===== src/rtl/bit_serial_adder.sv =====
// bit_serial_adder: sequences one full-adder cell over WIDTH clock cycles.
// The operands and carry-in are latched when a start is accepted.
// One bit pair, LSB first, is added per cycle.
// The carry is held between cycles, and each sum bit is shifted into the result from the top.
// Optional feature: define BSA_OVF_EN to add the ovf port (signed overflow of the final add).
module bit_serial_adder #(
  parameter int WIDTH = 8
) (
  input  logic             clk,
  input  logic             rst_n,
  input  logic             start,
  input  logic [WIDTH-1:0] a,
  input  logic [WIDTH-1:0] b,
  input  logic             cin,
  output logic             busy,
  output logic             done,
  output logic [WIDTH-1:0] sum,
  output logic             cout
`ifdef BSA_OVF_EN
  ,
  output logic             ovf
`endif
);

  localparam int CW = (WIDTH > 2) ? $clog2(WIDTH) : 1;
  localparam logic [CW-1:0] LAST_BIT = CW'(WIDTH - 1);

  typedef enum logic [1:0] {
    IDLE  = 2'd0,
    SHIFT = 2'd1,
    DONE  = 2'd2
  } state_t;

  state_t          state_r;
  state_t          state_s;
  logic [WIDTH-1:0] opa_r;
  logic [WIDTH-1:0] opb_r;
  logic            carry_r;
  logic [CW-1:0]   count_r;
  logic            armed_r;
  logic            accept_s;
  logic            last_s;
  logic [1:0]      fa_s;

  // Full adder built from two half adders plus an OR; returns {carry, sum}.
  function automatic logic [1:0] full_add(input logic x, input logic y, input logic c);
    logic h1_sum;
    logic h1_carry;
    logic h2_sum;
    logic h2_carry;
    h1_sum   = x ^ y;
    h1_carry = x & y;
    h2_sum   = h1_sum ^ c;
    h2_carry = h1_sum & c;
    return {h1_carry | h2_carry, h2_sum};
  endfunction

  assign fa_s   = full_add(opa_r[0], opb_r[0], carry_r);
  assign last_s = (count_r == LAST_BIT);

  // Next-state logic; a start is accepted only from IDLE or DONE, and never on the first edge after reset.
  always_comb begin
    state_s  = state_r;
    accept_s = 1'b0;
    case (state_r)
      IDLE: begin
        if (start && armed_r) begin
          accept_s = 1'b1;
          state_s  = SHIFT;
        end else begin
          state_s  = IDLE;
        end
      end
      SHIFT: begin
        if (last_s) begin
          state_s = DONE;
        end else begin
          state_s = SHIFT;
        end
      end
      DONE: begin
        if (start && armed_r) begin
          accept_s = 1'b1;
          state_s  = SHIFT;
        end else begin
          state_s  = IDLE;
        end
      end
      default: begin
        state_s = IDLE;
      end
    endcase
  end

  // State register, plus registered busy/done decoded from the next state.
  always_ff @(posedge clk or negedge rst_n) begin
    if (!rst_n) begin
      state_r <= IDLE;
      busy    <= 1'b0;
      done    <= 1'b0;
      armed_r <= 1'b0;
    end else begin
      state_r <= state_s;
      busy    <= (state_s == SHIFT);
      done    <= (state_s == DONE);
      armed_r <= 1'b1;
    end
  end

  // Operand shift registers, running carry and bit counter.
  always_ff @(posedge clk or negedge rst_n) begin
    if (!rst_n) begin
      opa_r   <= '0;
      opb_r   <= '0;
      carry_r <= 1'b0;
      count_r <= '0;
    end else if (accept_s) begin
      opa_r   <= a;
      opb_r   <= b;
      carry_r <= cin;
      count_r <= '0;
    end else if (state_r == SHIFT) begin
      opa_r   <= opa_r >> 1;
      opb_r   <= opb_r >> 1;
      carry_r <= fa_s[1];
      count_r <= count_r + CW'(1);
    end
  end

  // Result register: sum bits enter at the MSB, and cout is captured on the final bit.
  always_ff @(posedge clk or negedge rst_n) begin
    if (!rst_n) begin
      sum  <= '0;
      cout <= 1'b0;
    end else if (state_r == SHIFT) begin
      sum <= {fa_s[0], sum[WIDTH-1:1]};
      if (last_s) begin
        cout <= fa_s[1];
      end
    end
  end

`ifdef BSA_OVF_EN
  // Signed overflow is the carry into the MSB XOR the carry out of it; it is cleared by a new add.
  always_ff @(posedge clk or negedge rst_n) begin
    if (!rst_n) begin
      ovf <= 1'b0;
    end else if (accept_s) begin
      ovf <= 1'b0;
    end else if ((state_r == SHIFT) && last_s) begin
      ovf <= carry_r ^ fa_s[1];
    end
  end
`endif

endmodule


===== config.mk =====
export PLATFORM = asap7
export DESIGN_NAME = bit_serial_adder
export DESIGN_NICKNAME = d
export VERILOG_FILES = /design/src/rtl/bit_serial_adder.sv
export SDC_FILE = /design/constraint.sdc
export NUM_CORES = 1
export LEC_CHECK = 0
export BUFFER_PORTS_ARGS = -buffer_cell BUFx2_ASAP7_75t_R
export CAP_MARGIN = 40
export CORE_ASPECT_RATIO = 0.9
export CORE_MARGIN = 1.2
export CORE_UTILIZATION = 37
export CORNER = WC
export CTS_BUF_LIST = BUFx8_ASAP7_75t_R
export DETAILED_ROUTE_END_ITERATION = 7
export PLACE_DENSITY_LB_ADDON = 0.05
export REMOVE_ABC_BUFFERS = 1
export SYNTH_ARGS = -nofsm -noshare
export SYNTH_HDL_FRONTEND = slang
export SYNTH_SLANG_ARGS = --single-unit

===== constraint.sdc =====
# times in ps, capacitances in fF
create_clock -name clk -period 460 [get_ports clk]
set_input_delay 46 -clock clk [delete_from_list [all_inputs] [get_ports clk]]
set_output_delay 46 -clock clk [all_outputs]
set_load 2 [all_outputs]

==> results of run 1 <==
-- routing by layer --
layer  up-vias  routed length, um  share of wire
M6           0                  0              0
M1         694                  -              -
M4          27                 31          0.059
M3          64                251           0.48
M2         990                215           0.41
M5           0                 25          0.048
M7           -                  0              0
-- state kept, by name (all words and copies together), names as in the netlist --
| signal | cells |
|---|---|
| cout | 1 |
| count_r | 3 |
| armed_r | 1 |
| busy | 1 |
| opa_r | 8 |
| opb_r | 8 |
| carry_r | 1 |
| done | 1 |
| sum | 8 |
-- placed cells by master (no fill, tap or decap) --
cell type	instances
AND2x4	1
AND3x1	19
AND3x2	1
AND4x1	1
AO21x1	24
AO31x2	17
AO32x1	1
AOI21x1	3
BUFx2	35
BUFx6f	1
BUFx8	7
DFFASRHQNx1	32
FAx1	1
INVx1	32
INVx2	2
INVx3	1
NAND2x1	1
NAND2x2	1
NOR2x1	1
NOR3x1	1
OA21x2	9
OAI21x1	1
OR3x1	15
OR4x1	1
OR5x1	1
TIEHIx1	33
-- per-stage QoR --
| stage | setup WS (ps) | power, uW | utilization |
|---|---|---|---|
| floorplan | -35.9 | 290 | - |
| finish | 59.5 | 389 | 0.467 |
| global placement | 98.3 | 323 | 0.448 |
| CTS | 56.5 | 392 | 0.467 |
| detailed placement | 90.5 | 327 | 0.448 |
| global route | 43.9 | 406 | 0.467 |
-- power by group through the flow --
| stage | clock, uW | combinational [uW] | sequential (uW) |
|---|---|---|---|
| 2_1_floorplan | 0 | 158 | 132 |
| 3_3_place_gp | 0 | 197 | 127 |
| 3_5_place_dp | 0 | 199 | 128 |
| 4_1_cts | 65.5 | 200 | 127 |
| 5_1_grt | 67.7 | 209 | 129 |
| 6_report | 64.5 | 198 | 126 |
-- worst reg2reg max path: stages (launching register included) --
cell and delay (ps):
DFFASRHQNx1 109, AND2x4 61, NAND2x1 50, BUFx2 76, AO31x2 50
-- path summary, 6_finish.rpt --
check,slack (ps),startpoint,end,cells past startpoint
max,60,busy,busy,3
min,19,a[5],opa_r[5],3
max reg2reg,86,busy,opb_r[6],4
min reg2reg,83,cout,cout,1
max in group asynchronous,394,rst_n,armed_r,1
min in group asynchronous,22,rst_n,sum[0],1
-- cells by family after synthesis --
group | Yosys count
DFF | 32
buffers and inverters | 49
adders and majority gates | 1
AOI/OAI and AO/OA | 55
other | 1
and+or+nand+nor | 43
-- cell type report --
| cell class | instances | area [sq um] |
|---|---|---|
| Sequential cell | 32 | 12.1 |
| Tap cell | 58 | 1.69 |
| Clock inverter | 1 | 0.0729 |
| Inverter | 34 | 1.52 |
| Fill cell | 373 | 37.2 |
| Clock buffer | 7 | 1.22 |
| Multi-Input combinational cell | 99 | 11.8 |
| Timing Repair Buffer | 36 | 2.70 |
| Tie cell | 33 | 1.44 |
==> results.md, run 1 <==
* Fin nets at about 260
* Simple logic cell fraction of the synthesized area at 0.150
* Per-cell routed wire length at ~1.7 um
* DP HPWL at 366 um
* Syn Std Cell Area at between 20 and 30 sq um
* DRT Pass-1 Iters at 4
* Clk buf depth at 2
* Xor-xnor portion of the synthesized cell area at 0
* Pins over their slew limit at 0
* Max_cap viols at 0
* Busiest grt layer: M2
* Netlist cell types at 25
* Sw Ratio at 0.348
* Yosys top cell area share at 0.452
* Largest net degree at the start of global routing at 33
* Gpl congestion at slightly above 0.5
* Ys Warns at 1
* CTS tree: built
* Overall Global Routing Usage at 0.0571
* Max_slew headroom at 0.321
* Final instance area at between 30 and 40 sq um
* Crit path arrival time at around 350 ps
* PwrDens at between 10,000 and 15,000 nW/um^2
* Post-Syn Instances at ~180
* Period minus WS final at 400 ps
* H-tree depth at 2
* Worst Setup Start Kind: flop
* CP max stage cell: DFFASRHQNx1
* Adder-Cell Fraction of Synth Area at 0.00760
* Critical path cell sequence: INVx1 > BUFx6f > BUFx2
* Status: complete, no violations
* Grt ovf at 0
* CTS clk-pin slew, worst paths at roughly 21 ps
* Crit. End Element: primary output
* Placed cell count at between 200 and 300
* Crit share post-route at 0.871
* Psw at 135 uW
* Post-CTS resize count at 0
* Largest fanout on the critical path at 21
* Final Hold Fails at 0
* Fin Hold WS at 18.5 ps
* Setup CP Type: flop to primary output
* Hold Path Class: primary input to flop
* IO Port Bufs at 30
* Synth area leader: DFFASRHQNx1
* Area grow syn2layout at 21.3%
* Wirelength, routed at between 500 and 600 um
* Routing usage on M2 at 0.133
* Clock root buffer: BUFx8
* Starting Density at 0.385
* Complex-gate fraction of the synthesized area at 0.282
* Vias in the first global route at ~1,700
* Int Power at about 250 uW
* Via-per-instance ratio at approximately 6
* Sum Neg Setup Slack at 0 ps
* Share of cells above drive strength 1 at 0.310
* Most frequent cells after synthesis: DFFASRHQNx1, INVx1, AO21x1, AND3x1, AO31x2
* Largest cells by area after synthesis: DFFASRHQNx1, AO31x2, AO21x1
* Peak VDD IR at around 2.2 mV
* Num rows at 29
* Register area share after synthesis at 0.452
* M4 Use GR at 0.0207
* Largest family of logic cells by synthesized area: compound AO/OA/AOI/OAI gates
* Static Leak at between 0.2 and 0.3 uW
* GR Layer Usage M3 at 0.103
* Synth Area per Inst at between 0.1 and 0.15 sq um
* Die height at roughly 10 um
* Routed via count at 1,775
* Postcts setup bufs at 0
* RSZ-0062 raised after global routing: no
* Worst Path Buf+Inv at 3
* Logic pwr share at 0.510
* Top_reg_cell synth: DFFASRHQNx1
* Wire length of the first global-routing pass at 857 um
* Number of I/O pins at 31
* Max incr delay on CP at 109 ps
* Detailed router's first-iteration violation count at 60
* Die Area at about 120 sq um
* CTS Buf Count at 5
* CP top delay family: buffers and inverters
* Worst Tran Pin Value at 217 ps
* Clock power share at 0.166
* Clock latency on the worst-skew pair at 66 ps
* Fin cells at 300
* Core area at 69.8 sq um
* Clock Skew at 2.69 ps
* FMAX at roughly 2500 MHz
* Remaining antenna violation count after routing at 0
* Flop pwr share at 0.324
* DP Area at 31.3 sq um
* Die X-Extent at 11.4 um
* CTS sink cnt at 32
* Async SR Flop Fraction at 1.00
* Seq cells post-synth at 32
* Data required, critical path at just over 400 ps
* N_diodes at 0
* Cts hold-fix bufs at 0
* DRC at 0
* Final setup viols at 0
Power figures use the tool's default switching activity.
==> run 2: changes to the inputs <==
- CORE_UTILIZATION: 37 -> 55
- GPL_ROUTABILITY_DRIVEN: unset -> 0
==> results.md, run 2 (synthesis results as in run 1) <==
* Overall Global Routing Usage at 0.0711 (+0.0140)
* Status: complete, no violations
* CTS clk-pin slew, worst paths at 23 ps (about the same)
* Core area at 45.3 sq um (-35%)
* Hold depth at 3 (unchanged)
* N_diodes at 0 (unchanged)
* Crit share post-route at 0.926 (+0.0551)
* Fin Hold WS at 18.4 ps (-0.159 ps)
* Max_cap viols at 0 (unchanged)
* CTS tree: built
* Clk buf depth at 2 (unchanged)
* Max_slew headroom at 0.317 (-0.00456)
* Data required, critical path at 414 ps (about the same)
* Filler cells at 235 (-37%)
* Remaining antenna violation count after routing at 0 (unchanged)
* Reg-to-reg startpoint: busy
* Static Leak at 0.283 uW (-1.8%)
* H-tree depth at 2 (unchanged)
* Final instance area at 32.0 sq um (-1.9%)
* CTS Buf Count at 5 (unchanged)
* RSZ-0062 raised after global routing: no
* Via-per-instance ratio at 6.41 (+8.3%)
* Starting Density at 0.593 (+0.208)
* Routed via count at 1,839 (+3.6%)
* Crit. End Element: primary output
* Setup CP Type: flop to primary output
* Fin nets at 261 (-0.38%)
* Commonest non-fill, non-tap cells in the layout: TIEHIx1, BUFx2, INVx1, DFFASRHQNx1, AO21x1
* Peak VDD IR at 4.17 mV (+90%)
* Crit path arrival time at 380 ps (+25 ps)
* Setup crit start: busy
* Cts hold-fix bufs at 0 (unchanged)
* Hold Path Class: primary input to flop
* Wire length of the first global-routing pass at 796 um (-7.1%)
* FMAX at 2350 MHz (-6.0%)
* Num rows at 23 (-21%)
* Layout Utilization at 0.706 (+0.239)
* Vias in the first global route at 1,656 (-4.9%)
* IO Port Bufs at 30 (unchanged)
* DRC at 0 (unchanged)
* Postcts setup bufs at 0 (unchanged)
* Clock latency on the worst-skew pair at 66 ps (about the same)
* Largest fanout on the critical path at 20 (-4.8%)
* Largest regs: opa_r (8), opb_r (8), sum (8)
* Share of cells above drive strength 1 at 0.307 (-0.00286)
* PwrDens at 11,900 nW/um^2 (-0.51%)
* Die X-Extent at 9.76 um (-14%)
* Per-cell routed wire length at 1.70 um (-2.5%)
* DP HPWL at 350 um (-4.4%)
* Die Area at 88.1 sq um (-26%)
* Number of I/O pins at 31 (unchanged)
* Final Hold Fails at 0 (unchanged)
* CTS sink cnt at 32 (unchanged)
* DRT Pass-1 Iters at 3 (-1)
* Clock Skew at 2.99 ps (+0.301 ps)
* Period minus WS final at 426 ps (+25.4 ps)
* Wirelength, routed at 488 um (-6.7%)
* Largest net degree at the start of global routing at 33 (unchanged)
* Pins over their slew limit at 0 (unchanged)
* Final setup viols at 0 (unchanged)
* Grt ovf at 0 (unchanged)
* Cells on worst reg2reg path at 4 (unchanged)
* Hold path startpoint: cin
* Die height at 9.03 um (-14%)
* Clock root buffer: BUFx8
* Detailed router's first-iteration violation count at 30 (-50%)
* Area grow syn2layout at 19.1%
* Worst Tran Pin Value at 219 ps (+1.46 ps)
* Worst Setup Start Kind: flop
* Post-CTS resize count at 0 (unchanged)
* DP Area at 30.9 sq um (-1.3%)
* Pwr Total at 380 uW (-2.4%)
run 2: cell types whose count changed in the layout (fill, tap and decap cells not counted):
cell,previous run,this run
INVx4,0,1
INVx2,2,3
BUFx8,7,5
BUFx2,35,33
BUFx3,0,1
run 2: path summary, 6_finish.rpt:
| kind | endpoint | slack, ps |
|---|---|---|
| max in group asynchronous | opb_r[6] | 392 |
| min in group asynchronous | sum[1] | 19 |
| setup reg to reg | opb_r[3] | 59 |
| hold reg to reg | cout | 84 |
| setup / recovery | busy | 34 |
| hold / removal | carry_r | 18 |
run 2: critical path, stage by stage (launching register included):
cell	delay, ps
DFFASRHQNx1	124
INVx1	81
BUFx6f	63
BUFx2	42
run 2: area by class of cell:
type	instances	area (sq um)	share of cell area
Sequential cell	32	12.1	0.380
Clock buffer	5	0.875	0.0274
Clock inverter	3	0.219	0.00684
Timing Repair Buffer	35	2.64	0.0826
Tie cell	33	1.44	0.0452
Multi-Input combinational cell	99	11.8	0.369
Tap cell	46	1.34	0.0420
Inverter	34	1.52	0.0474
run 2: report_power, final:
group | total, uW | internal [uW] | leakage, uW | switching (uW)
Combinational | 198 | 101 | 0.182 | 96.4
Clock | 55.2 | 30.8 | 0.0197 | 24.4
Sequential | 127 | 111 | 0.0814 | 15.4
run 2: routing by layer:
layer	wire length [um]	track usage	vias to the layer above
M1	-	-	692
M2	175	0.156	992
M3	242	0.142	131
M4	51	0.0262	24
M5	19	0.0224	0
M6	0	0	0
M7	0	0	-
run 2: per-stage QoR:
stage	instances	worst slack [ps]	TNS [ps]
after floorplan	198	-35.9	-582
after global placement	279	71.4	0
after detailed placement	279	60.1	0
after CTS	287	33.8	0
after global routing	287	23.8	0
final	287	34.2	0
